This run uses the ASAP7 PDK with modified .lib files. The gates' delay, capacitance and power values were changed, so the results differ from those of the original ASAP7. The other PDK files (.lef, .gds, wire RC) are unchanged.

==> config.mk <==
export PLATFORM = asap7
export DESIGN_NAME = iter_shifter_flat
export DESIGN_NICKNAME = d
export VERILOG_FILES = /design/src/rtl/iter_shifter_pkg.sv /design/src/rtl/iter_shifter_if.sv /design/src/rtl/iter_shifter_shift_step.sv /design/src/rtl/iter_shifter.sv /design/src/flat_wrapper.sv
export SDC_FILE = /design/constraint.sdc
export NUM_CORES = 1
export LEC_CHECK = 0
export ABC_CLOCK_PERIOD_IN_PS = 400
export BC_NLDM_LIB_FILES = /design/modified/asap7sc7p5t_AO_RVT_FF_nldm_211120.lib /design/modified/asap7sc7p5t_INVBUF_RVT_FF_nldm_220122.lib /design/modified/asap7sc7p5t_OA_RVT_FF_nldm_211120.lib /design/modified/asap7sc7p5t_SIMPLE_RVT_FF_nldm_211120.lib /design/modified/asap7sc7p5t_SEQ_RVT_FF_nldm_220123.lib
export BUFFER_PORTS_ARGS = -buffer_cell BUFx2_ASAP7_75t_R
export CORE_MARGIN = 1
export CORE_UTILIZATION = 55
export CORNER = BC
export CTS_CLUSTER_DIAMETER = 40
export CTS_CLUSTER_SIZE = 8
export DETAILED_ROUTE_END_ITERATION = 12
export PLACE_DENSITY = 0.79
export SYNTH_ARGS = -nofsm -noshare
export SYNTH_HDL_FRONTEND = slang
export SYNTH_HIERARCHICAL = 1
export SYNTH_MINIMUM_KEEP_SIZE = 0
export SYNTH_SLANG_ARGS = --single-unit
==> constraint.sdc <==
# times in ps, capacitances in fF
create_clock -name clk -period 400 [get_ports clk]
set_input_delay 80 -clock clk [delete_from_list [all_inputs] [get_ports clk]]
set_output_delay 80 -clock clk [all_outputs]
set_load 5 [all_outputs]
==> src/rtl/iter_shifter_pkg.sv <==
// Shared definitions for the iterative shift/rotate unit: opcode values,
// FSM state encoding and the opcode legality helper.
package iter_shifter_pkg;

  localparam logic [2:0] MODE_SHR  = 3'b000;
  localparam logic [2:0] MODE_SHRA = 3'b001;
  localparam logic [2:0] MODE_SHL  = 3'b010;
  localparam logic [2:0] MODE_ROR  = 3'b011;
  localparam logic [2:0] MODE_ROL  = 3'b100;

  typedef enum logic [1:0] {
    S_IDLE = 2'b00,
    S_RUN  = 2'b01,
    S_DONE = 2'b10
  } state_e;

  function automatic logic mode_legal(input logic [2:0] m);
    return (m <= MODE_ROL);
  endfunction

endpackage

==> src/rtl/iter_shifter_if.sv <==
// Request/result bundle of the shifter: the ALU side drives the request,
// the shifter returns handshake status and the held result.
interface iter_shifter_if #(
  parameter int WIDTH = 32
);
  logic             start;
  logic [2:0]       mode;
  logic [WIDTH-1:0] a;
  logic [WIDTH-1:0] shamt;
  logic             busy;
  logic             done;
  logic [WIDTH-1:0] result;
  logic             last_out;
  logic             err;

  modport master (
    output start, mode, a, shamt,
    input  busy, done, result, last_out, err
  );

  modport slave (
    input  start, mode, a, shamt,
    output busy, done, result, last_out, err
  );
endinterface

==> src/rtl/iter_shifter_shift_step.sv <==
// Combinational single step: shifts or rotates acc by k positions and
// reports the last bit that left (or wrapped around) the word.
module shift_step
  import iter_shifter_pkg::*;
#(
  parameter int WIDTH = 32,
  parameter int SHW   = $clog2(WIDTH)
) (
  input  logic [WIDTH-1:0] acc_i,
  input  logic [SHW-1:0]   k_i,
  input  logic [2:0]       mode_i,
  output logic [WIDTH-1:0] acc_o,
  output logic             out_bit_o
);

  localparam logic [SHW:0] W_EXT = (SHW+1)'(WIDTH);

  logic [SHW:0]     k_inv;
  logic [SHW-1:0]   lo_idx;
  logic [SHW-1:0]   hi_idx;
  logic [WIDTH-1:0] rotr;
  logic [WIDTH-1:0] rotl;
  logic             k_nz;

  // k_inv is WIDTH when k==0, which shifts the wrap term fully out
  assign k_inv  = W_EXT - {1'b0, k_i};
  assign lo_idx = k_i - SHW'(1);
  assign hi_idx = SHW'(0) - k_i;
  assign rotr   = (acc_i >> k_i) | (acc_i << k_inv);
  assign rotl   = (acc_i << k_i) | (acc_i >> k_inv);
  assign k_nz   = (k_i != '0);

  always_comb begin
    acc_o     = acc_i;
    out_bit_o = 1'b0;
    case (mode_i)
      MODE_SHR: begin
        acc_o     = acc_i >> k_i;
        out_bit_o = k_nz & acc_i[lo_idx];
      end
      MODE_SHRA: begin
        acc_o     = WIDTH'($signed(acc_i) >>> k_i);
        out_bit_o = k_nz & acc_i[lo_idx];
      end
      MODE_SHL: begin
        acc_o     = acc_i << k_i;
        out_bit_o = k_nz & acc_i[hi_idx];
      end
      MODE_ROR: begin
        acc_o     = rotr;
        out_bit_o = k_nz & rotr[WIDTH-1];
      end
      MODE_ROL: begin
        acc_o     = rotl;
        out_bit_o = k_nz & rotl[0];
      end
      default: begin
        acc_o     = acc_i;
        out_bit_o = 1'b0;
      end
    endcase
  end

endmodule

==> src/rtl/iter_shifter.sv <==
// Multi-cycle shift/rotate unit: accepts a request, walks the operand
// STEP positions per cycle, then presents a held result with a done pulse.
module iter_shifter
  import iter_shifter_pkg::*;
#(
  parameter int WIDTH = 32,
  parameter int STEP  = 1,
  localparam int SHW  = $clog2(WIDTH)
) (
  input  logic          clk,
  input  logic          rst_n,
  iter_shifter_if.slave bus
);

  localparam logic [SHW-1:0] STEP_W = SHW'(STEP);

  state_e           state_q, state_d;
  logic [WIDTH-1:0] acc_q, acc_d;
  logic [SHW-1:0]   rem_q, rem_d;
  logic [2:0]       mode_q, mode_d;
  logic             ill_q, ill_d;
  logic             lb_q, lb_d;
  logic [WIDTH-1:0] result_q, result_d;
  logic             last_out_q, last_out_d;
  logic             err_q, err_d;

  logic [SHW-1:0]   k;
  logic [WIDTH-1:0] step_acc;
  logic             step_bit;
  logic             unused_shamt_hi;

  assign unused_shamt_hi = ^bus.shamt[WIDTH-1:SHW];
  assign k = (rem_q < STEP_W) ? rem_q : STEP_W;

  shift_step #(
    .WIDTH (WIDTH),
    .SHW   (SHW)
  ) u_step (
    .acc_i     (acc_q),
    .k_i       (k),
    .mode_i    (mode_q),
    .acc_o     (step_acc),
    .out_bit_o (step_bit)
  );

  always_ff @(posedge clk or negedge rst_n) begin
    if (!rst_n) begin
      state_q    <= S_IDLE;
      acc_q      <= '0;
      rem_q      <= '0;
      mode_q     <= MODE_SHR;
      ill_q      <= 1'b0;
      lb_q       <= 1'b0;
      result_q   <= '0;
      last_out_q <= 1'b0;
      err_q      <= 1'b0;
    end else begin
      state_q    <= state_d;
      acc_q      <= acc_d;
      rem_q      <= rem_d;
      mode_q     <= mode_d;
      ill_q      <= ill_d;
      lb_q       <= lb_d;
      result_q   <= result_d;
      last_out_q <= last_out_d;
      err_q      <= err_d;
    end
  end

  // Every accepted request passes through RUN; the final RUN cycle with
  // rem==0 commits the result, giving latency ceil(n/STEP)+1 (1 for n==0
  // or an illegal opcode).
  always_comb begin
    state_d    = state_q;
    acc_d      = acc_q;
    rem_d      = rem_q;
    mode_d     = mode_q;
    ill_d      = ill_q;
    lb_d       = lb_q;
    result_d   = result_q;
    last_out_d = last_out_q;
    err_d      = err_q;
    case (state_q)
      S_IDLE: begin
        if (bus.start) begin
          acc_d   = bus.a;
          mode_d  = bus.mode;
          lb_d    = 1'b0;
          state_d = S_RUN;
          if (mode_legal(bus.mode)) begin
            ill_d = 1'b0;
            rem_d = bus.shamt[SHW-1:0];
          end else begin
            ill_d = 1'b1;
            rem_d = '0;
          end
        end
      end
      S_RUN: begin
        if (rem_q == '0) begin
          result_d   = acc_q;
          last_out_d = lb_q;
          err_d      = ill_q;
          state_d    = S_DONE;
        end else begin
          acc_d = step_acc;
          lb_d  = step_bit;
          rem_d = rem_q - k;
        end
      end
      S_DONE: begin
        state_d = S_IDLE;
      end
      default: begin
        state_d = S_IDLE;
      end
    endcase
  end

  assign bus.busy     = (state_q != S_IDLE);
  assign bus.done     = (state_q == S_DONE);
  assign bus.result   = result_q;
  assign bus.last_out = last_out_q;
  assign bus.err      = err_q;

endmodule

==> src/flat_wrapper.sv <==
// flat-port wrapper written by rule: the top's interface ports become plain ports
module iter_shifter_flat import iter_shifter_pkg::*;
#(
  parameter int WIDTH = 32,
  parameter int STEP  = 1,
  localparam int SHW  = $clog2(WIDTH)
)
  (clk, rst_n, bus_start, bus_mode, bus_a, bus_shamt, bus_busy, bus_done, bus_result, bus_last_out, bus_err);
  iter_shifter_if #(.WIDTH(WIDTH)) bus_i ();
  input  logic clk;
  input  logic rst_n;
  input wire logic [$bits(bus_i.start)-1:0] bus_start;
  input wire logic [$bits(bus_i.mode)-1:0] bus_mode;
  input wire logic [$bits(bus_i.a)-1:0] bus_a;
  input wire logic [$bits(bus_i.shamt)-1:0] bus_shamt;
  output wire logic [$bits(bus_i.busy)-1:0] bus_busy;
  output wire logic [$bits(bus_i.done)-1:0] bus_done;
  output wire logic [$bits(bus_i.result)-1:0] bus_result;
  output wire logic [$bits(bus_i.last_out)-1:0] bus_last_out;
  output wire logic [$bits(bus_i.err)-1:0] bus_err;
  assign bus_i.start = bus_start;
  assign bus_i.mode = bus_mode;
  assign bus_i.a = bus_a;
  assign bus_i.shamt = bus_shamt;
  assign bus_busy = bus_i.busy;
  assign bus_done = bus_i.done;
  assign bus_result = bus_i.result;
  assign bus_last_out = bus_i.last_out;
  assign bus_err = bus_i.err;
  iter_shifter #(.WIDTH(WIDTH), .STEP(STEP)) u_core (.clk(clk), .rst_n(rst_n), .bus(bus_i));
endmodule
==> asap7_excerpts/config.mk <==
# From asap7/config.mk (excerpt)
# The design's config.mk overrides what is set with ?=.
export DONT_USE_CELLS          = *x1p*_ASAP7* *xp*_ASAP7*
export DONT_USE_CELLS          += SDF* ICG*
export IO_PLACER_H             ?= M4
export IO_PLACER_V             ?= M5
export MIN_ROUTING_LAYER       ?= M2
export MIN_CLK_ROUTING_LAYER   ?= M4
export MAX_ROUTING_LAYER       ?= M7
==> asap7_excerpts/tech.lef <==
# From asap7/lef/asap7_tech_1x_201209.lef (excerpt)
LAYER M1
  TYPE ROUTING ;
  DIRECTION VERTICAL ;
  PITCH 0.036 ;
  WIDTH 0.018 ;
END M1
LAYER M2
  TYPE ROUTING ;
  DIRECTION HORIZONTAL ;
  WIDTH 0.018 ;
  PITCH 0.045 0.036 ;
END M2
LAYER M3
  TYPE ROUTING ;
  DIRECTION VERTICAL ;
  PITCH 0.036 ;
  WIDTH 0.018 ;
END M3
LAYER M4
  TYPE ROUTING ;
  DIRECTION HORIZONTAL ;
  PITCH 0.048 ;
  WIDTH 0.024 ;
END M4
LAYER M5
  TYPE ROUTING ;
  DIRECTION VERTICAL ;
  PITCH 0.048 ;
  WIDTH 0.024 ;
END M5
LAYER M6
  TYPE ROUTING ;
  DIRECTION HORIZONTAL ;
  PITCH 0.064 ;
  WIDTH 0.032 ;
END M6
LAYER M7
  TYPE ROUTING ;
  DIRECTION VERTICAL ;
  PITCH 0.064 ;
  WIDTH 0.032 ;
  TYPE ROUTING ;
  DIRECTION VERTICAL ;
END M7
# From asap7/lef/asap7sc7p5t_28_R_1x_220121a.lef (excerpt)
SITE asap7sc7p5t
  CLASS CORE ;
  SIZE 0.054 BY 0.270 ;
END asap7sc7p5t
==> asap7_excerpts/setRC.tcl <==
# From asap7/setRC.tcl (excerpt)
# kohm/um and fF/um, for estimates until the routed wires are extracted.
set_layer_rc -layer M2 -resistance 4.62311E-02 -capacitance 1.84542E-01
set_layer_rc -layer M3 -resistance 3.63251E-02 -capacitance 1.53955E-01
set_layer_rc -layer M4 -resistance 2.03083E-02 -capacitance 1.89434E-01
set_layer_rc -layer M5 -resistance 1.93005E-02 -capacitance 1.71593E-01
set_layer_rc -layer M6 -resistance 1.18619E-02 -capacitance 1.76146E-01
set_layer_rc -layer M7 -resistance 1.25311E-02 -capacitance 1.47030E-01
set_wire_rc -signal -resistance 3.23151E-02 -capacitance 1.73323E-01
set_wire_rc -clock -resistance 5.13971E-02 -capacitance 1.44549E-01
==> asap7_excerpts/modified/cells.lib <==
/* Modified .lib (not the original ASAP7 values) */
/* Excerpt of the modified library that the flow read. It holds, for a selection of cell families,
   the type with the most total area after synthesis of the first run. It also covers part of the
   worst setup path after synthesis of the first run. Delay tables are given for some arcs of that
   path, cut to the rows and columns near its slews and loads. Where several tables fit an arc's
   edges, the slowest sets its delay; tables that set no delay on this path are left out. The other
   tables are samples, cut to their first index points. All files have the units and conditions of
   the first. Everything else is left out. */
/* /design/modified/asap7sc7p5t_AO_RVT_FF_nldm_211120.lib (modified) */
library (asap7sc7p5t_AO_RVT_FF_nldm_211120) {
  delay_model : table_lookup;
  capacitive_load_unit (1,ff);
  leakage_power_unit : "1pW";
  time_unit : "1ps";
  voltage_unit : "1V";
  input_threshold_pct_fall : 50;
  input_threshold_pct_rise : 50;
  nom_voltage : 0.77;
  output_threshold_pct_fall : 50;
  output_threshold_pct_rise : 50;
  slew_lower_threshold_pct_fall : 10;
  slew_lower_threshold_pct_rise : 10;
  slew_upper_threshold_pct_fall : 90;
  slew_upper_threshold_pct_rise : 90;
  lu_table_template (delay_template_7x7_x1) {
    variable_1 : input_net_transition;
    variable_2 : total_output_net_capacitance;
  }
  power_lut_template (power_template_7x7_x1) {
    variable_1 : input_transition_time;
    variable_2 : total_output_net_capacitance;
  }
  cell (AO21x1_ASAP7_75t_R) {
    area : 0.08748;
    leakage_power () {
      value : 217.34;
    }
    pin (Y) {
      direction : output;
      function : "(A1 * A2) + (B)";
      max_capacitance : 46.08;
      internal_power () {
        related_pin : "B";
        when : "(!A1 * !A2)";
        rise_power (power_template_7x7_x1) {
          index_1 ("5, 10, 20");
          index_2 ("0.72, 1.44, 2.88");
          values ( \
            "0.105879, 0.11086, 0.115179", \
            "0.100795, 0.104893, 0.109364", \
            "0.097818, 0.101533, 0.106255" \
          );
        }
      }
    }
    pin (A1) {
      direction : input;
      capacitance : 0.818411;
    }
    pin (A2) {
      direction : input;
      capacitance : 0.837108;
    }
    pin (B) {
      direction : input;
      capacitance : 0.837491;
    }
  }
  cell (AO32x1_ASAP7_75t_R) {
    area : 0.11664;
    pin (Y) {
      direction : output;
      function : "(A1 * A2 * A3) + (B1 * B2)";
      max_capacitance : 46.08;
      timing () {
        related_pin : "A3";
        timing_sense : positive_unate;
        timing_type : combinational;
        when : "(A1 * A2 * B1 * !B2)";
        cell_rise (delay_template_7x7_x1) {
          index_1 ("5, 10, 20");
          index_2 ("0.72, 1.44");
          values ( \
            "19.2421, 22.2096", \
            "20.0738, 23.0382", \
            "21.4579, 24.4402" \
          );
        }
      }
    }
    pin (A1) {
      direction : input;
      capacitance : 0.733832;
    }
    pin (A2) {
      direction : input;
      capacitance : 0.620053;
    }
    pin (A3) {
      direction : input;
      capacitance : 0.683031;
    }
    pin (B1) {
      direction : input;
      capacitance : 0.6414;
    }
    pin (B2) {
      direction : input;
      capacitance : 0.584877;
    }
  }
}
/* /design/modified/asap7sc7p5t_INVBUF_RVT_FF_nldm_220122.lib (modified) */
library (asap7sc7p5t_INVBUF_RVT_FF_nldm_211120) {
  lu_table_template (delay_template_7x7_x1) {
    variable_1 : input_net_transition;
    variable_2 : total_output_net_capacitance;
  }
  cell (BUFx2_ASAP7_75t_R) {
    area : 0.0729;
    leakage_power () {
      value : 143.515;
    }
    pin (Y) {
      direction : output;
      function : "A";
      max_capacitance : 92.16;
    }
    pin (A) {
      direction : input;
      capacitance : 0.55396;
    }
  }
  cell (BUFx6f_ASAP7_75t_R) {
    area : 0.1458;
    pin (Y) {
      direction : output;
      function : "A";
      max_capacitance : 184.32;
      timing () {
        related_pin : "A";
        timing_sense : positive_unate;
        timing_type : combinational;
        cell_fall (delay_template_7x7_x1) {
          index_1 ("5, 10, 20");
          index_2 ("5.76, 11.52, 23.04");
          values ( \
            "14.0906, 16.9957, 22.1493", \
            "15.8831, 18.8097, 23.9529", \
            "19.1698, 22.0427, 27.1831" \
          );
        }
      }
    }
    pin (A) {
      direction : input;
      capacitance : 1.27983;
    }
  }
  cell (INVx1_ASAP7_75t_R) {
    area : 0.04374;
    leakage_power () {
      value : 53.4906;
    }
    pin (Y) {
      direction : output;
      function : "!A";
      max_capacitance : 46.08;
      timing () {
        related_pin : "A";
        timing_sense : negative_unate;
        timing_type : combinational;
        cell_fall (delay_template_7x7_x1) {
          index_1 ("20, 40");
          index_2 ("1.44, 2.88");
          values ( \
            "11.7858, 16.6563", \
            "15.0994, 21.6854" \
          );
        }
      }
    }
    pin (A) {
      direction : input;
      capacitance : 0.752088;
    }
  }
}
/* /design/modified/asap7sc7p5t_OA_RVT_FF_nldm_211120.lib (modified) */
library (asap7sc7p5t_OA_RVT_FF_nldm_211120) {
  lu_table_template (delay_template_7x7_x1) {
    variable_1 : input_net_transition;
    variable_2 : total_output_net_capacitance;
  }
  power_lut_template (power_template_7x7_x1) {
    variable_1 : input_transition_time;
    variable_2 : total_output_net_capacitance;
  }
  cell (OA211x2_ASAP7_75t_R) {
    area : 0.11664;
    leakage_power () {
      value : 257.096;
    }
    pin (Y) {
      direction : output;
      function : "(A1 * B * C) + (A2 * B * C)";
      max_capacitance : 92.16;
      internal_power () {
        related_pin : "C";
        when : "(!A1 * A2 * B)";
        rise_power (power_template_7x7_x1) {
          index_1 ("5, 10, 20");
          index_2 ("1.44, 2.88, 5.76");
          values ( \
            "0.140285, 0.143953, 0.149597", \
            "0.138984, 0.142527, 0.148221", \
            "0.13737, 0.140363, 0.142109" \
          );
        }
      }
    }
    pin (A1) {
      direction : input;
      capacitance : 0.757632;
    }
    pin (A2) {
      direction : input;
      capacitance : 0.798587;
    }
    pin (B) {
      direction : input;
      capacitance : 0.611824;
    }
    pin (C) {
      direction : input;
      capacitance : 0.626165;
    }
  }
  cell (OAI21x1_ASAP7_75t_R) {
    area : 0.11664;
    pin (Y) {
      direction : output;
      function : "(!A1 * !A2) + (!B)";
      max_capacitance : 46.08;
      timing () {
        related_pin : "B";
        timing_sense : negative_unate;
        timing_type : combinational;
        when : "(!A1 * A2)";
        cell_rise (delay_template_7x7_x1) {
          index_1 ("20, 40, 80");
          index_2 ("0.72, 1.44, 2.88");
          values ( \
            "7.5843, 9.38001, 12.2363", \
            "9.96828, 12.4102, 16.3062", \
            "13.3399, 16.5473, 21.738" \
          );
        }
      }
    }
    pin (A1) {
      direction : input;
      capacitance : 1.73489;
    }
    pin (A2) {
      direction : input;
      capacitance : 1.51049;
    }
    pin (B) {
      direction : input;
      capacitance : 1.93045;
    }
  }
}
/* /design/modified/asap7sc7p5t_SIMPLE_RVT_FF_nldm_211120.lib (modified) */
library (asap7sc7p5t_SIMPLE_RVT_FF_nldm_250407) {
  lu_table_template (delay_template_7x7) {
    variable_1 : input_net_transition;
    variable_2 : total_output_net_capacitance;
  }
  cell (AND3x1_ASAP7_75t_R) {
    area : 0.08748;
    cell_leakage_power : 109.62;
    leakage_power () {
      value : 109.62;
    }
    pin (Y) {
      direction : output;
      function : "(A * B * C)";
      max_capacitance : 46.08;
    }
    pin (A) {
      direction : input;
      capacitance : 0.692521;
    }
    pin (B) {
      direction : input;
      capacitance : 0.649194;
    }
    pin (C) {
      direction : input;
      capacitance : 0.684142;
    }
  }
  cell (AND5x2_ASAP7_75t_R) {
    area : 0.2916;
    pin (Y) {
      direction : output;
      function : "(A * B * C * D * E)";
      max_capacitance : 368.64;
      timing () {
        related_pin : "C";
        timing_sense : positive_unate;
        timing_type : combinational;
        cell_rise (delay_template_7x7) {
          index_1 ("20, 40, 80, 160");
          index_2 ("5.76, 11.52");
          values ( \
            "43.0989, 53.6236", \
            "46.3813, 57.0145", \
            "50.9523, 61.7874", \
            "57.0266, 67.9876" \
          );
        }
      }
    }
    pin (A) {
      direction : input;
      capacitance : 1.15183;
    }
    pin (B) {
      direction : input;
      capacitance : 1.10092;
    }
    pin (C) {
      direction : input;
      capacitance : 1.13461;
    }
    pin (D) {
      direction : input;
      capacitance : 1.09932;
    }
    pin (E) {
      direction : input;
      capacitance : 1.08689;
    }
  }
  cell (NAND2x1_ASAP7_75t_R) {
    area : 0.08748;
    cell_leakage_power : 108.804;
    leakage_power () {
      value : 108.804;
    }
    pin (Y) {
      direction : output;
      function : "(!A) + (!B)";
      max_capacitance : 46.08;
      timing () {
        related_pin : "A";
        timing_sense : negative_unate;
        timing_type : combinational;
        cell_rise (delay_template_7x7) {
          index_1 ("5, 10, 20");
          index_2 ("0.72, 1.44");
          values ( \
            "9.46103, 11.9038", \
            "11.4607, 13.918", \
            "14.999, 17.9229" \
          );
        }
      }
    }
    pin (A) {
      direction : input;
      capacitance : 1.01424;
    }
    pin (B) {
      direction : input;
      capacitance : 1.01572;
    }
  }
  cell (NOR2x1_ASAP7_75t_R) {
    area : 0.08748;
    cell_leakage_power : 85.3236;
    leakage_power () {
      value : 85.3236;
    }
    pin (Y) {
      direction : output;
      function : "(!A * !B)";
      max_capacitance : 46.08;
      timing () {
        related_pin : "A";
        timing_sense : negative_unate;
        timing_type : combinational;
        cell_rise (delay_template_7x7) {
          index_1 ("5, 10, 20");
          index_2 ("0.72, 1.44, 2.88");
          values ( \
            "10.6399, 13.6022, 19.3961", \
            "12.551, 15.6079, 21.4308", \
            "15.0132, 18.6578, 25.128" \
          );
        }
      }
    }
    pin (A) {
      direction : input;
      capacitance : 1.49253;
    }
    pin (B) {
      direction : input;
      capacitance : 1.51274;
    }
  }
  cell (OR3x1_ASAP7_75t_R) {
    area : 0.08748;
    cell_leakage_power : 174.008;
    leakage_power () {
      value : 174.008;
    }
    pin (Y) {
      direction : output;
      function : "(A) + (B) + (C)";
      max_capacitance : 46.08;
      timing () {
        related_pin : "B";
        timing_sense : positive_unate;
        timing_type : combinational;
        cell_fall (delay_template_7x7) {
          index_1 ("5, 10, 20");
          index_2 ("0.72, 1.44");
          values ( \
            "22.0994, 25.0486", \
            "23.316, 26.2575", \
            "25.846, 28.7851" \
          );
        }
      }
    }
    pin (A) {
      direction : input;
      capacitance : 0.849804;
    }
    pin (B) {
      direction : input;
      capacitance : 0.797143;
    }
    pin (C) {
      direction : input;
      capacitance : 0.840148;
    }
  }
  cell (TIEHIx1_ASAP7_75t_R) {
    area : 0.04374;
    cell_leakage_power : 1.427;
    leakage_power () {
      value : 1.427;
    }
    pin (H) {
      direction : output;
      function : "1";
    }
  }
  cell (XNOR2x2_ASAP7_75t_R) {
    area : 0.16038;
    cell_leakage_power : 290.206;
    leakage_power () {
      value : 290.206;
    }
    pin (Y) {
      direction : output;
      function : "(A * B) + (!A * !B)";
      max_capacitance : 92.16;
      timing () {
        related_pin : "A";
        timing_sense : non_unate;
        timing_type : combinational;
        cell_rise (delay_template_7x7) {
          index_1 ("5, 10");
          index_2 ("1.44, 2.88, 5.76");
          values ( \
            "25.9191, 28.7534, 33.8419", \
            "27.3634, 30.2044, 35.2878" \
          );
        }
      }
    }
    pin (A) {
      direction : input;
      capacitance : 1.42856;
    }
    pin (B) {
      direction : input;
      capacitance : 1.33893;
    }
  }
}
/* /design/modified/asap7sc7p5t_SEQ_RVT_FF_nldm_220123.lib (modified) */
library (asap7sc7p5t_SEQ_RVT_FF_nldm_220123) {
  lu_table_template (delay_template_7x7) {
    variable_1 : input_net_transition;
    variable_2 : total_output_net_capacitance;
  }
  power_lut_template (passive_power_template_7x1) {
    variable_1 : input_transition_time;
  }
  cell (DFFASRHQNx1_ASAP7_75t_R) {
    area : 0.37908;
    leakage_power () {
      value : 547.226;
    }
    pin (QN) {
      direction : output;
      function : "IQN";
      max_capacitance : 46.08;
      timing () {
        related_pin : "CLK";
        timing_sense : non_unate;
        timing_type : rising_edge;
        cell_rise (delay_template_7x7) {
          index_1 ("5, 10");
          index_2 ("1.44, 2.88, 5.76, 11.52");
          values ( \
            "53.8328, 61.5862, 74.4579, 96.3537", \
            "55.8613, 63.6184, 76.4875, 98.4325" \
          );
        }
      }
    }
    pin (CLK) {
      direction : input;
      capacitance : 0.573593;
      internal_power () {
        when : "(!D * !RESETN * !SETN * !QN)";
        rise_power (passive_power_template_7x1) {
          index_1 ("5, 10, 20");
          values ( \
            "0.190665, 0.187906, 0.185234" \
          );
        }
      }
    }
    pin (D) {
      direction : input;
      capacitance : 0.710709;
    }
    pin (RESETN) {
      direction : input;
      capacitance : 0.915316;
    }
    pin (SETN) {
      direction : input;
      capacitance : 1.32748;
    }
    ff (IQN,IQNN) {
      clear : "!SETN";
      clocked_on : "CLK";
      next_state : "!D";
      preset : "!RESETN";
    }
  }
}
(results with the modified .lib)
Word level (Yosys, flattened, before mapping)
Cells that the tools add are included.
W data, S select, Z words.
{"block": "word_totals", "ff_bits": 78, "out_inout_bits": 36, "input_bits": 70, "word_cells": 71}
{"block": "classes", "n_eq_ne": 10, "bitwise": 6, "muxes": 21, "n_addsub": 4, "n_lt_le_gt_ge": 4, "reduce_logical": 12, "shifts": 5}
{"operator": "$pmux W32 S5", "count": 1}
{"operator": "$mux W32", "count": 2}
{"operator": "$or A32 B32 Y32", "count": 2}
{"operator": "$pmux W32 S2", "count": 1}
{"operator": "$shl A32 B5 Y32", "count": 1}
{"operator": "$shl A32 B6 Y32", "count": 1}
{"operator": "$shr A32 B5 Y32", "count": 1}
{"operator": "$shr A32 B6 Y32", "count": 1}
{"operator": "$sshr A32 B5 Y32", "count": 1}
{"operator": "$mux W5", "count": 4}
{"operator": "$lt A5 B6 Y1 const B", "count": 2}
{"operator": "$bmux W1 S5", "count": 2}
{"operator": "$pmux W5 S2", "count": 1}
{"operator": "$eq A3 B2 Y1 const B", "count": 2}
{"operator": "$ne A6 B6 Y1 const B", "count": 1}
{"operator": "$reduce_and A2 Y1", "count": 3}
{"operator": "$sub A6 B5 Y6 const A", "count": 1}
{"operator": "$logic_not A5 Y1", "count": 1}
{"operator": "$lt A5 B1 Y1 const B", "count": 1}
{"operator": "$mux W1", "count": 5}
{"operator": "$reduce_bool A5 Y1", "count": 1}
{"operator": "$sub A1 B5 Y5 const A", "count": 1}
{"operator": "$sub A5 B1 Y5 const B", "count": 1}
{"operator": "$sub A5 B5 Y5", "count": 1}
{"operator": "other kinds (18)", "count": 24}

Depth between registers and ports, before layout
Gate-level depths: netlist of the first run.
{"block": "depth", "depth_word": 9, "depth_mapped": 16, "depth_no_buf": 12}

Modules after synthesis
The synthesis of the first run kept the hierarchy.
{"module": "shift_step", "area_each_um2": 111.712, "n_inst": 1, "cells_per_inst": 1123}
{"module": "iter_shifter", "area_each_um2": 58.641, "n_inst": 1, "cells_per_inst": 426}

Worst setup path after synthesis of the first run
Ideal clock, no wire load.
{"block": "synth_path", "kind": "register to register", "start": "register u_core.rem_q[2]", "end": "register u_core.acc_q[6]", "arrival_ps": 402.4, "slack_ps": -22.0, "required_ps": 380.4, "n_path_buf": 4, "path_stages_with_launch": 17, "path_cell_list": "DFFASRHQNx1 AND5x2 INVx1 BUFx4f OR3x1 BUFx6f AND2x4 BUFx6f BUFx3 OAI21x1 AO32x1 AND3x1 AO21x1 OA31x2 AND3x1 AO21x1 AO21x2"}
{"block": "synth_between", "elab_chain_cells": 8, "elab_cells_between_ends": 16}
{"element": "start, declared", "line_no": "iter_shifter.sv:19", "text": "logic [SHW-1:0] rem_q, rem_d;"}
{"element": "start signal, assigned", "line_no": "iter_shifter.sv:60", "text": "rem_q <= rem_d;"}
{"element": "$lt A5 B1 Y1 *", "line_no": "iter_shifter.sv:33", "text": "assign k = (rem_q < STEP_W) ? rem_q : STEP_W;"}
{"element": "$mux W5 *", "line_no": "iter_shifter.sv:33"}
{"element": "net u_core.k[0]", "line_no": "iter_shifter.sv:27", "text": "logic [SHW-1:0] k;"}
{"element": "$sub A6 B5 Y6", "line_no": "iter_shifter_shift_step.sv:26", "text": "assign k_inv = W_EXT - {1'b0, k_i};"}
{"element": "$shr A32 B6 Y32 / $shl A32 B6 Y32 (equally long branches)", "line_no": "iter_shifter_shift_step.sv:30, iter_shifter_shift_step.sv:29"}
{"element": "$or A32 B32 Y32 (on tied branches)", "line_no": "iter_shifter_shift_step.sv:30, iter_shifter_shift_step.sv:29"}
{"element": "$pmux W32 S5 *", "line_no": "iter_shifter_shift_step.sv:36", "text": "case (mode_i)"}
{"element": "net u_core.step_acc[6]", "line_no": "iter_shifter.sv:28", "text": "logic [WIDTH-1:0] step_acc;"}
{"element": "$mux W32 *", "line_no": "iter_shifter.sv:100", "text": "if (rem_q == '0) begin"}
{"element": "$pmux W32 S2 *", "line_no": "iter_shifter.sv:83", "text": "case (state_q)"}
{"element": "end signal, assigned", "line_no": "iter_shifter.sv:49", "text": "acc_q <= '0;"}
{"element": "end signal, assigned", "line_no": "iter_shifter.sv:59", "text": "acc_q <= acc_d;"}
{"element": "end, declared", "line_no": "iter_shifter.sv:18", "text": "logic [WIDTH-1:0] acc_q, acc_d;"}
Mark *: on every way through the listed nets, which the timed path passes. The rest lies on a longest branch. The select of a mux whose other input is x is not followed.
A chain may end at the register's enable or synchronous reset.

Worst setup path in the final report of the first run
{"block": "layout_path", "start": "register u_core.rem_q[4]", "end": "register u_core.acc_q[1]"}
The elaborated chain is that of the path after synthesis.

The excerpt's cells in the synthesized netlist of the first run
{"cell_type": "DFFASRHQNx1", "count": 78, "area_um2": 29.568}
{"cell_type": "OA211x2", "count": 183, "area_um2": 21.345}
{"cell_type": "AO21x1", "count": 171, "area_um2": 14.959}
{"cell_type": "OR3x1", "count": 157, "area_um2": 13.734}
{"cell_type": "AND3x1", "count": 96, "area_um2": 8.398}
{"cell_type": "BUFx2", "count": 108, "area_um2": 7.873}
{"cell_type": "NAND2x1", "count": 66, "area_um2": 5.774}
{"cell_type": "INVx1", "count": 104, "area_um2": 4.549}
{"cell_type": "AO32x1", "count": 31, "area_um2": 3.616}
{"cell_type": "OAI21x1", "count": 22, "area_um2": 2.566}
{"cell_type": "NOR2x1", "count": 24, "area_um2": 2.100}
{"cell_type": "BUFx6f", "count": 14, "area_um2": 2.041}
{"cell_type": "XNOR2x2", "count": 3, "area_um2": 0.481}
{"cell_type": "AND5x2", "count": 1, "area_um2": 0.292}
{"cell_type": "TIEHIx1", "count": 1, "area_um2": 0.044}
{"cell_type": "types not in the excerpt (33)", "count": 490, "area_um2": 53.013}
{"cell_type": "all cells", "count": 1549, "area_um2": 170.353}

Cell delays on the worst setup path before layout of the first run
Ideal clock, no wire load.
{"block": "synth_launch", "kind": "register to register", "launch_clock_arrival_ps": 0.0}
{"cell_type": "DFFASRHQNx1", "arc": "CLK->QN", "edge_in_out": "rise->rise", "input_slew_ps": 0.0, "fanout": 5, "load_cap_fF": 4.61, "cell_delay_ps": 67.3}
{"cell_type": "AND5x2", "arc": "C->Y", "edge_in_out": "rise->rise", "input_slew_ps": 49.6, "fanout": 3, "load_cap_fF": 3.06, "cell_delay_ps": 42.5}
{"cell_type": "INVx1", "arc": "A->Y", "edge_in_out": "rise->fall", "input_slew_ps": 20.4, "fanout": 2, "load_cap_fF": 1.70, "cell_delay_ps": 12.7}
{"cell_type": "BUFx4f", "arc": "A->Y", "edge_in_out": "fall->fall", "input_slew_ps": 15.4, "fanout": 7, "load_cap_fF": 6.66, "cell_delay_ps": 20.1}
{"cell_type": "OR3x1", "arc": "B->Y", "edge_in_out": "fall->fall", "input_slew_ps": 12.5, "fanout": 1, "load_cap_fF": 1.28, "cell_delay_ps": 26.2}
{"cell_type": "BUFx6f", "arc": "A->Y", "edge_in_out": "fall->fall", "input_slew_ps": 13.0, "fanout": 9, "load_cap_fF": 10.74, "cell_delay_ps": 19.4}
{"cell_type": "AND2x4", "arc": "A->Y", "edge_in_out": "fall->fall", "input_slew_ps": 13.4, "fanout": 10, "load_cap_fF": 8.86, "cell_delay_ps": 24.8}
{"cell_type": "BUFx6f", "arc": "A->Y", "edge_in_out": "fall->fall", "input_slew_ps": 16.7, "fanout": 10, "load_cap_fF": 8.41, "cell_delay_ps": 19.4}
{"cell_type": "BUFx3", "arc": "A->Y", "edge_in_out": "fall->fall", "input_slew_ps": 11.4, "fanout": 10, "load_cap_fF": 11.11, "cell_delay_ps": 24.4}
{"cell_type": "OAI21x1", "arc": "B->Y", "edge_in_out": "fall->rise", "input_slew_ps": 22.6, "fanout": 2, "load_cap_fF": 1.37, "cell_delay_ps": 9.6}
{"cell_type": "AO32x1", "arc": "A3->Y", "edge_in_out": "rise->rise", "input_slew_ps": 17.2, "fanout": 2, "load_cap_fF": 1.44, "cell_delay_ps": 24.0}
{"cell_type": "AND3x1", "arc": "C->Y", "edge_in_out": "rise->rise", "input_slew_ps": 16.2, "fanout": 1, "load_cap_fF": 0.83, "cell_delay_ps": 22.0}
{"cell_type": "AO21x1", "arc": "B->Y", "edge_in_out": "rise->rise", "input_slew_ps": 11.7, "fanout": 1, "load_cap_fF": 1.34, "cell_delay_ps": 15.9}
{"cell_type": "OA31x2", "arc": "A1->Y", "edge_in_out": "rise->rise", "input_slew_ps": 12.8, "fanout": 1, "load_cap_fF": 0.68, "cell_delay_ps": 22.0}
{"cell_type": "AND3x1", "arc": "C->Y", "edge_in_out": "rise->rise", "input_slew_ps": 7.6, "fanout": 1, "load_cap_fF": 0.83, "cell_delay_ps": 20.7}
{"cell_type": "AO21x1", "arc": "B->Y", "edge_in_out": "rise->rise", "input_slew_ps": 11.7, "fanout": 1, "load_cap_fF": 0.84, "cell_delay_ps": 14.2}
{"cell_type": "AO21x2", "arc": "A2->Y", "edge_in_out": "rise->rise", "input_slew_ps": 10.2, "fanout": 1, "load_cap_fF": 0.71, "cell_delay_ps": 17.3}
{"block": "synth_capture", "arrival_ps": 402.4, "required_ps": 380.4, "slack_ps": -22.0}

(results with the modified .lib)
==> key figures, run 1 <==
Logic synthesis
  – Share of synthesized registers carrying an async set or reset: 1.000
  – Leading cell types by total area after synthesis: DFFASRHQNx1_ASAP7_75t_R, OA211x2_ASAP7_75t_R, AO21x1_ASAP7_75t_R
  – Distinct cell type count of the synthesized netlist: 48
  – Number of warnings printed during yosys synthesis: 34
  – Library cell with the highest instance count after synthesis: OA211x2_ASAP7_75t_R
  – Syn_area_per_cell: 0.1100 sq um
  – Area leader, netlist: DFFASRHQNx1_ASAP7_75t_R
  – Post-synth top area share: 0.1736
  – Synthesized area: 170.4 sq um
  – Sequential cell area fraction in the yosys report: 0.1736
  – Cell types with the highest counts after synthesis: OA211x2_ASAP7_75t_R, AO21x1_ASAP7_75t_R, OR3x1_ASAP7_75t_R
  – Dominant synthesized flop cell: DFFASRHQNx1_ASAP7_75t_R
  – Cells after synthesis: 1549
  – Number of synthesized register bits: 78

Worst setup path
  – Top fanout value on the critical path: 36
  – Required time of the critical path: 445 ps
  – Arrival time of the worst setup path: 462 ps
  – Worst Setup Path Type: reg -> reg
  – Sort of element at the start of the critical path: register
  – Element type at the critical path end: register
  – Cell depth of the worst flop-to-flop path: 14

Cells and area
  – Final core utilization: 0.6544
  – Relative area change from synthesis to final layout: 16.49%
  – Number of fill cells: 1608
  – Nets: 1895
  – Antenna diode count: 0
  – Design Area, Final: 198.4 sq um
  – Fraction of layout instances using a drive strength above 1: 0.4954

Routing
  – Routed wire length on M3: 2789 um
  – Number of design-rule violations left by the first detailed-router iteration: 785
  – Total length of routed M4 wires: 1294 um
  – WL/cell: 3.159 um
  – Average via count per standard cell: 9.521
  – Via count: 18630
  – Length of routed wiring on M2: 1645 um
  – Residual DRC: 0
  – Final wirelength: 6183 um
  – Router iterations before antenna repair: 5
  – Number of nets with antenna violations after routing: 0

Clock network
  – Sink Count: 78
  – Hold-fix buffer count after cts: 0
  – TritonCTS clock tree: built
  – H-tree depth: 3
  – Clock Tree Buf Depth: 2
  – Root Buffer Master: BUFx4_ASAP7_75t_R
  – Number of buffers added by the clock tree synthesis step: 9
  – Clock transition at path regs: 20 ps
  – Clock latency on the worst-skew pair: 52 ps

Place
  – Detailed placement HPWL: 4595 um
  – Weighted congestion reported at the end of routability-driven placement: 0.7345
  – Post-DP Area: 192.4 sq um
  – Port Buffer Count: 78

STA
  – Period utilisation layout: 1.041
  – Setup WS post-layout: -16.44 ps
  – Max Fclk: 2401 MHz
  – Shortest period the worst path allows: 416.4 ps
  – Setup tns final: -240.7 ps
  – Slew margin rel.: 0.3843
  – Clock Skew: 4.475 ps
  – Final setup violation count: 29
  – Max Slew Vio Count: 0
  – RSZ-0062 raised after global routing: yes
  – Actual transition at the worst max-transition pin: 197.0 ps
  – Final hold violation count: 0

Die
  – Die outline area: 384.1 sq um
  – Die boundary width: 19.60 um
  – Die H: 19.60 um
  – Top-Level Pins: 106
  – Initial core utilization: 0.5617
  – Number of placement rows: 64
  – Std-Cell Core Area: 303.3 sq um

Status
  – Run status: finished with violations
  – Failing checks: setup timing

Global route
  – Largest net degree at the start of global routing: 111
  – Via count of the first global-routing pass: 15740
  – Global-route wire length before repair: 8816 um
  – Leftover overflow at the end of global routing: 0
  – Tot GR Track Use: 0.1849

Power and ir drop
  – Total power: 4460 uW
  – Power density over the cells: 22480 nW/um^2
  – Maximum ir drop on the vdd rail: 0.007456 V
  – Leakage power summed over all cells: 0.2851 uW

Job
  – Maximum Capacitance Violations: 0

Hold path
  – Hold Path Class: in -> async
[cell type report]
| type | count | area, sq um | area share |
|---|---|---|---|
| multi-input cells | 1200 | 122.7 | 0.6185 |
| well taps | 128 | 3.732 | 0.01881 |
| repair buffers | 347 | 32.50 | 0.1638 |
| tie cells | 82 | 3.587 | 0.01807 |
| inverters | 107 | 4.841 | 0.02439 |
| clock buffers | 12 | 1.254 | 0.006318 |
| clock inverters | 3 | 0.2333 | 0.001176 |
| flip-flops and latches | 78 | 29.57 | 0.1490 |
[metal layers]
metal  vias up  part of all wire  GRT usage
M5          40             0.067    0.06936
M2        9311              0.27     0.3863
M1        6253                 -          -
M6           2            0.0052   0.003121
M3        2513              0.45     0.3641
M7           -           0.00065   0.001025
M4         514              0.21    0.08419
[critical path: stages, from the launching register on]
cell,delay (ps)
DFFASRHQNx1_ASAP7_75t_R,64
AND5x2_ASAP7_75t_R,42
INVx3_ASAP7_75t_R,13
BUFx3_ASAP7_75t_R,21
BUFx12f_ASAP7_75t_R,18
OA211x2_ASAP7_75t_R,44
BUFx6f_ASAP7_75t_R,15
OR3x1_ASAP7_75t_R,28
AO21x1_ASAP7_75t_R,20
OA211x2_ASAP7_75t_R,27
OA21x2_ASAP7_75t_R,18
OR4x1_ASAP7_75t_R,28
AND3x1_ASAP7_75t_R,17
AO21x1_ASAP7_75t_R,19
AO21x2_ASAP7_75t_R,20
[final timing paths]
path / slack [ps] / from / end
worst max-delay path: -16 / u_core/rem_q[4] / u_core/acc_q[1]
worst min-delay path: 15 / rst_n / u_core/bus.result[2]
worst max register to register: -16 / u_core/rem_q[4] / u_core/acc_q[1]
worst min register to register: 56 / u_core/ill_q / u_core/ill_q
max in group asynchronous: 292 / rst_n / u_core/acc_q[19]
min in group clk: 39 / bus_shamt[4] / u_core/rem_q[4]
[metrics by stage]
stage / worst slack [ps] / std cells / hold slack, ps
after floorplan: -10.75 / 1629 / 53.61
after global placement: -13.24 / 1913 / 55.00
after detailed placement: -14.01 / 1913 / 55.70
after CTS: -6.478 / 1938 / 12.96
after global routing: -17.69 / 1957 / 12.22
final: -16.44 / 1957 / 14.68
[what timing repair did]
action,in CTS,in global routing
gates resized for setup,26,27
gates cloned,3,2
setup endpoints to repair,33,33
pin swaps,18,32
setup buffers,7,17
[cell usage in the layout, fill, tap and decap left out, drive strengths merged, types with 4 or more instances in the layout]
master | synthesis | routed
AND3 | 97 | 97
OA31 | 5 | 5
AO21 | 198 | 198
AOI211 | 8 | 8
OR2 | 47 | 47
TIEHI | 1 | 78
OA21 | 131 | 131
INV | 107 | 110
AOI21 | 12 | 12
OA33 | 17 | 17
NOR2 | 24 | 24
OA211 | 183 | 183
OAI21 | 22 | 22
AND4 | 17 | 17
OR4 | 16 | 16
OA22 | 9 | 9
AO221 | 25 | 25
OR3 | 157 | 157
AO32 | 31 | 31
AND2 | 95 | 95
NOR3 | 7 | 7
XNOR2 | 4 | 4
TIELO | 1 | 4
NAND2 | 68 | 68
BUF | 162 | 359
OR5 | 8 | 8
DFFASRHQN | 78 | 78
[cells by family after synthesis]
logic type | synth area share
other | 0.0005135
buffers and inverters | 0.1078
AO/OA/AOI/OAI | 0.4254
AND/OR/NAND/NOR | 0.2889
XOR/XNOR | 0.003851
flip-flops | 0.1736
[power breakdown]
group	internal, uW	leakage (uW)	switching, uW	total, uW
sequential	297	0.0261	89.6	386
clock	41.0	0.00181	109	150
combinational	1450	0.257	2470	3920
total	1790	0.285	2670	4460
[registers in the layout, summed over array words and instances (netlist names)]
name,count
u_core/acc_q,32
u_core/bus.err,1
u_core/bus.last_out,1
u_core/bus.result,32
u_core/ill_q,1
u_core/lb_q,1
u_core/mode_q,3
u_core/rem_q,5
u_core/state_q,2
Note: power is estimated with default switching activity, not from simulation.
==> run 2, diff against run 1 <==
ABC_CLOCK_PERIOD_IN_PS = 500   (was 400)
PLACE_DENSITY = 0.76   (was 0.79)
clock period = 500 ps   (was 400 ps; I/O delays follow)
(results with the modified .lib)
==> key figures, run 2 (same netlist as run 1, synthesis figures left out) <==
Power and ir drop
  – Power density over the cells: 18610 nW/um^2 (-17%)
  – Total power: 3281 uW (-26%)
  – Leakage power summed over all cells: 0.2511 uW (-12%)
  – Maximum ir drop on the vdd rail: 0.005744 V (-23%)

Die
  – Die outline area: 384.1 sq um (unchanged)
  – Die boundary width: 19.60 um (unchanged)
  – Die H: 19.60 um (unchanged)
  – Number of placement rows: 64 (unchanged)
  – Top-Level Pins: 106 (unchanged)
  – Initial core utilization: 0.5617 (unchanged)
  – Std-Cell Core Area: 303.3 sq um (unchanged)

STA
  – Max Slew Vio Count: 0 (unchanged)
  – Slew margin rel.: 0.4847 (+0.1004)
  – Clock Skew: 5.580 ps (+1.105 ps)
  – Period utilisation layout: 0.9841 (-0.05700)
  – Actual transition at the worst max-transition pin: 164.9 ps (-32.12 ps)
  – RSZ-0062 raised after global routing: no
  – Setup tns final: 0 ps (+240.7 ps)
  – Final hold violation count: 0 (unchanged)
  – Max Fclk: 2032 MHz (-15%)
  – Final setup violation count: 0 (-100%)
  – Shortest period the worst path allows: 492.1 ps (+75.61 ps)
  – Min Hold Slack: 56.94 ps (+42.25 ps)

Global route
  – Leftover overflow at the end of global routing: 0 (unchanged)
  – Tot GR Track Use: 0.1705 (-0.01437)
  – Largest net degree at the start of global routing: 111 (unchanged)
  – Global-route wire length before repair: 8151 um (-7.5%)
  – Via count of the first global-routing pass: 14520 (-7.8%)

Worst setup path
  – Origin of the worst setup path: u_core/rem_q[3]
  – Reg-to-reg endpoint: u_core/acc_q[4]
  – R2R Setup Slk: 8 ps (+24 ps)
  – Required time of the critical path: 547 ps (+102 ps)
  – Worst R2R Start: u_core/rem_q[3]
  – Cell depth of the worst flop-to-flop path: 13 (-1)
  – Arrival time of the worst setup path: 539 ps (+77 ps)
  – Top fanout value on the critical path: 36 (unchanged)
  – Element type at the critical path end: register
  – Worst Setup Path Type: reg -> reg
  – Sort of element at the start of the critical path: register

Clock network
  – Clock transition at path regs: 21 ps (about the same)
  – Root Buffer Master: BUFx4_ASAP7_75t_R
  – Number of buffers added by the clock tree synthesis step: 9 (unchanged)
  – TritonCTS clock tree: built
  – H-tree depth: 3 (unchanged)
  – Hold-fix buffer count after cts: 0 (unchanged)
  – Post_cts resized: 0 (-100%)
  – Clock Tree Buf Depth: 2 (unchanged)
  – Sink Count: 78 (unchanged)
  – Clock latency on the worst-skew pair: 54 ps (+2 ps)

Place
  – Port Buffer Count: 78 (unchanged)
  – Detailed placement HPWL: 4212 um (-8.3%)
  – Weighted congestion reported at the end of routability-driven placement: 0.7543 (+2.7%)

Routing
  – Final wirelength: 5683 um (-8.1%)
  – Number of nets with antenna violations after routing: 0 (unchanged)
  – WL/cell: 3.268 um (+3.4%)
  – Average via count per standard cell: 9.876 (+3.7%)
  – Residual DRC: 0 (unchanged)
  – Via count: 17180 (-7.8%)
  – Router iterations before antenna repair: 5 (unchanged)
  – Number of design-rule violations left by the first detailed-router iteration: 740 (-5.7%)

Cells and area
  – Commonest non-fill, non-tap cell in the layout: OA211x2_ASAP7_75t_R
  – Final core utilization: 0.5813 (-0.07303)
  – Nets: 1676 (-12%)
  – Commonest cells after routing, fill and taps aside: OA211x2_ASAP7_75t_R, AO21x1_ASAP7_75t_R, OR3x1_ASAP7_75t_R
  – Fraction of layout instances using a drive strength above 1: 0.4221 (-0.07325)
  – Antenna diode count: 0 (unchanged)
  – Relative area change from synthesis to final layout: 3.492%
  – Number of fill cells: 1674 (+4.1%)

Job
  – Maximum Capacitance Violations: 0 (unchanged)

Hold path
  – Endpoint of the worst hold-timing path: u_core/ill_q
  – Hold wc startpoint: u_core/ill_q
  – Hold Path Class: reg -> reg
  – Worst hold path depth: 1

Status
  – Run status: finished clean
-- run 2: metal layers --
metal	routed length, um	GRT usage
M3	2598	0.3353
M5	372	0.06778
M6	12	0.0004929
M2	1557	0.3596
M7	9	0.002489
M4	1132	0.07120
-- run 2: metrics by stage --
step | setup slack (ps) | std cells | area [sq um]
after floorplan | 78.02 | 1629 | 173.9
final | 7.948 | 1739 | 176.3
after detailed placement | 23.07 | 1722 | 174.6
after global placement | 23.59 | 1722 | 174.6
after CTS | 17.55 | 1738 | 176.2
after global routing | 3.384 | 1739 | 176.3
-- run 2: cell type report --
class	instances	area (sq um)	share of cell area
Clock inverter	4	0.3791	0.002150
Sequential cell	78	29.57	0.1677
Timing Repair Buffer	128	10.70	0.06070
Inverter	107	4.753	0.02696
Tie cell	82	3.587	0.02034
Multi-Input combinational cell	1200	122.3	0.6939
Tap cell	128	3.732	0.02117
Clock buffer	12	1.239	0.007029
-- run 2: how the worst max path moves through the flow --
stage                     slack (ps)               end  cells after the start
after floorplan                   78   u_core/acc_q[6]                     16
after global placement            24  u_core/acc_q[23]                     13
after detailed placement          23  u_core/acc_q[11]                     13
after CTS                         18  u_core/acc_q[11]                     13
after global routing               3  u_core/acc_q[20]                     13
final                              8   u_core/acc_q[4]                     13
-- run 2: repair_timing --
item | 4_1_cts | 5_1_grt
setup endpoints to repair | 0 | 1
hold endpoints to repair | 0 | 0
setup buffers | 0 | 1
-- run 2: critical path, stage by stage (launching register included) --
cell	delay (ps)
DFFASRHQNx1_ASAP7_75t_R	73
AND5x2_ASAP7_75t_R	42
INVx2_ASAP7_75t_R	22
INVx2_ASAP7_75t_R	36
BUFx6f_ASAP7_75t_R	33
OA211x2_ASAP7_75t_R	55
OR2x2_ASAP7_75t_R	22
AO21x1_ASAP7_75t_R	25
AO32x1_ASAP7_75t_R	32
OR4x1_ASAP7_75t_R	30
OA33x2_ASAP7_75t_R	28
AND3x1_ASAP7_75t_R	19
AO21x1_ASAP7_75t_R	20
AO21x2_ASAP7_75t_R	20
-- run 2: report_power, final --
group | switching, uW | total, uW | internal, uW
clock network | 93.4 | 128 | 34.4
registers | 72.0 | 309 | 237
logic | 1860 | 2840 | 981
total | 2030 | 3280 | 1250
==> run 3, diff against run 2 <==
PLACE_DENSITY = 0.81   (was 0.76)
REMOVE_ABC_BUFFERS = 1   (was not set)
SLEW_MARGIN = 20   (was not set)
SYNTH_HIERARCHICAL = not set   (was 1)
SYNTH_MINIMUM_KEEP_SIZE = not set   (was 0)
(results with the modified .lib)
==> key figures, run 3 <==
Logic synthesis
  – Area leader, netlist: DFFASRHQNx1_ASAP7_75t_R
  – Cell types with the highest counts after synthesis: DFFASRHQNx1_ASAP7_75t_R, NAND2x1_ASAP7_75t_R, OA21x2_ASAP7_75t_R
  – Combinational family with the most area after synthesis: compound AO/OA/AOI/OAI gates
  – Post-synth top area share: 0.4577 (+0.2841)
  – Distinct cell type count of the synthesized netlist: 31 (-35%)
  – Dominant synthesized flop cell: DFFASRHQNx1_ASAP7_75t_R
  – Number of warnings printed during yosys synthesis: 1 (-97%)
  – Compound-cell area share of the yosys netlist: 0.2826 (-0.1428)
  – Leading cell types by total area after synthesis: DFFASRHQNx1_ASAP7_75t_R, OA21x2_ASAP7_75t_R, NAND2x1_ASAP7_75t_R
  – Synthesized area: 64.60 sq um (-62%)
  – Xor/xnor share of the synthesized area: 0.004965 (+0.001114)
  – Library cell with the highest instance count after synthesis: DFFASRHQNx1_ASAP7_75t_R
  – Cells after synthesis: 448 (-71%)
  – Sequential cell area fraction in the yosys report: 0.4577 (+0.2841)
  – Post-synthesis share of cell area spent on and, or, nand and nor gates: 0.1720 (-0.1170)
  – Syn_area_per_cell: 0.1442 sq um (+31%)
  – Share of synthesized registers carrying an async set or reset: 1.000 (unchanged)
  – Adder-cell share of the synthesized area: 0 (unchanged)
  – Number of synthesized register bits: 78 (unchanged)

Global route
  – M4 Usage GRT: 0.02429 (-0.04691)
  – Via count of the first global-routing pass: 4377 (-70%)
  – M3 Track Usage GR: 0.1849 (-0.1504)
  – M2 track demand over resource: 0.2087 (-0.1509)
  – Tot GR Track Use: 0.09317 (-0.07733)
  – Global-route wire length before repair: 2021 um (-75%)
  – Leftover overflow at the end of global routing: 0 (unchanged)
  – Largest net degree at the start of global routing: 56 (-50%)
  – Top Usage Layer GRT: M2

Power and ir drop
  – Proportion of power drawn by flip-flops and latches: 0.252 (+0.158)
  – Switching part of the total: 0.5852 (-0.03280)
  – Internal power: 621.5 uW (-50%)
  – Combinational power share: 0.667 (-0.200)
  – Relative contribution of the clock network to total power: 0.081 (+0.042)
  – Power dissipated by switching net loads: 877.0 uW (-57%)
  – Maximum ir drop on the vdd rail: 0.007059 V (+23%)
  – Leakage power summed over all cells: 0.07630 uW (-70%)
  – Power density over the cells: 19950 nW/um^2 (+7.2%)

STA
  – Final setup violation count: 0 (unchanged)
  – Shortest period the worst path allows: 367.8 ps (-124.2 ps)
  – Actual transition at the worst max-transition pin: 226.1 ps (+61.24 ps)
  – RSZ-0062 raised after global routing: no
  – Max Fclk: 2719 MHz (+34%)
  – Clock Skew: 3.572 ps (-2.008 ps)
  – Max Slew Vio Count: 0 (unchanged)
  – Final hold violation count: 0 (unchanged)
  – Slew margin rel.: 0.2933 (-0.1914)
  – Setup WS post-layout: 132.2 ps (+124.2 ps)
  – Setup tns final: 0 ps (unchanged)
  – Period utilisation layout: 0.7356 (-0.2485)

Job
  – Maximum Capacitance Violations: 0 (unchanged)

Worst setup path
  – Worst R2R Start: u_core.mode_q[2]
  – Origin of the worst setup path: u_core.mode_q[2]
  – Cell depth of the worst flop-to-flop path: 6 (-7)
  – Arrival time of the worst setup path: 413 ps (-126 ps)
  – Element type at the critical path end: register
  – Required time of the critical path: 546 ps (about the same)
  – Worst Setup Path Type: reg -> reg
  – Top fanout value on the critical path: 32 (-11%)
  – Sort of element at the start of the critical path: register

Cells and area
  – Antenna diode count: 0 (unchanged)
  – Nets: 654 (-61%)
  – Area used by multi-input combinational logic: 29.83 sq um (-76%)
  – Number of fill cells: 624 (-63%)
  – Commonest cells after routing, fill and taps aside: BUFx2_ASAP7_75t_R, DFFASRHQNx1_ASAP7_75t_R, TIEHIx1_ASAP7_75t_R
  – Sequential cell area: 29.57 sq um (unchanged)
  – Fraction of layout instances using a drive strength above 1: 0.3260 (-0.09612)
  – Relative area change from synthesis to final layout: 16.25%
  – Final core utilization: 0.6604 (+0.07904)

Hold path
  – Worst hold path depth: 1 (unchanged)
  – Hold wc startpoint: u_core.lb_q
  – Hold Path Class: reg -> reg

Status
  – Run status: finished clean

Clock network
  – Post-CTS Setup Bufs: 0 (unchanged)
  – Sink Count: 78 (unchanged)
  – Hold-fix buffer count after cts: 0 (unchanged)
  – Root Buffer Master: BUFx4_ASAP7_75t_R
  – Post_cts resized: 0 (unchanged)
  – Clock Tree Buf Depth: 2 (unchanged)
  – H-tree depth: 3 (unchanged)
  – Clock latency on the worst-skew pair: 51 ps (-3 ps)
  – TritonCTS clock tree: built
  – Number of buffers added by the clock tree synthesis step: 9 (unchanged)
  – Clock transition at path regs: 19 ps (-2 ps)

Place
  – Detailed placement HPWL: 840.5 um (-80%)
  – Minimum setup slack after placement: 149.2 ps (+126.2 ps)
  – Port Buffer Count: 78 (unchanged)
  – Weighted congestion reported at the end of routability-driven placement: 0.5313 (-30%)

Routing
  – WL/cell: 1.841 um (-44%)
  – Average via count per standard cell: 6.907 (-30%)
  – Via count: 4607 (-73%)
  – Final wirelength: 1228 um (-78%)
  – Residual DRC: 0 (unchanged)
  – Router iterations before antenna repair: 2 (-3)
  – Number of nets with antenna violations after routing: 0 (unchanged)
  – Number of design-rule violations left by the first detailed-router iteration: 164 (-78%)

Die
  – Std-Cell Core Area: 113.7 sq um (-63%)
  – Initial core utilization: 0.5681 (+0.006345)
  – Number of placement rows: 39 (-39%)
  – Die outline area: 164.8 sq um (-57%)
  – Die H: 12.84 um (-35%)
  – Die boundary width: 12.84 um (-35%)
  – Top-Level Pins: 106 (unchanged)
-- run 3: layout make-up --
| type | count | share of cell area |
|---|---|---|
| clock buffer | 12 | 0.01650 |
| clock inverter | 4 | 0.003494 |
| inverter | 48 | 0.02796 |
| multi-input combinational | 284 | 0.3972 |
| sequential | 78 | 0.3937 |
| tap | 78 | 0.03029 |
| tie | 78 | 0.04543 |
| timing repair buffer | 85 | 0.08542 |
-- run 3: critical path, stage by stage, from the launching register on --
cell                     delay, ps
DFFASRHQNx1_ASAP7_75t_R         87
XOR2x2_ASAP7_75t_R              75
NAND2x2_ASAP7_75t_R             73
BUFx6f_ASAP7_75t_R              37
AOI211x1_ASAP7_75t_R            25
AO21x1_ASAP7_75t_R              26
OA21x2_ASAP7_75t_R              18
-- run 3: per-layer routing --
layer / routed length (um) / share of wire / vias up
M3: 606 / 0.49 / 296
M4: 115 / 0.094 / 56
M7: 0 / 0 / -
M2: 446 / 0.36 / 2543
M6: 0 / 0 / 0
M5: 60 / 0.049 / 0
M1: - / - / 1712
-- run 3: cell families (layout without fill, tap and decap cells) --
group,Yosys count,count (layout)
AOI/OAI and AO/OA,157,157
and+or+nand+nor,125,125
buffers and inverters,85,149
DFF,78,78
xor gates and xnor gates,2,2
other,1,78
-- run 3: final timing paths --
kind / to / slack [ps]
max in group asynchronous: u_core.rem_q[2] / 301
min reg2reg: u_core.lb_q / 55
min in group asynchronous: u_core.acc_q[5] / 75
min: u_core.lb_q / 55
max: u_core.acc_q[17] / 132
max reg2reg: u_core.acc_q[17] / 132
-- run 3: power by group through the flow --
stage	sequential (uW)	combinational [uW]	clock, uW
after floorplan	367	925	0
after CTS	377	997	123
final	377	1000	121
after global placement	377	977	0
after global routing	385	1040	131
after detailed placement	381	993	0
-- run 3: per-stage QoR --
step,instances,cell area [sq um],hold WS (ps),total power (uW)
after detailed placement,651,73.60,54.70,1374
after global placement,651,73.60,53.84,1354
after floorplan,488,64.76,51.99,1292
after global routing,667,75.10,55.99,1560
final,667,75.10,55.25,1499
after CTS,667,75.10,54.79,1496
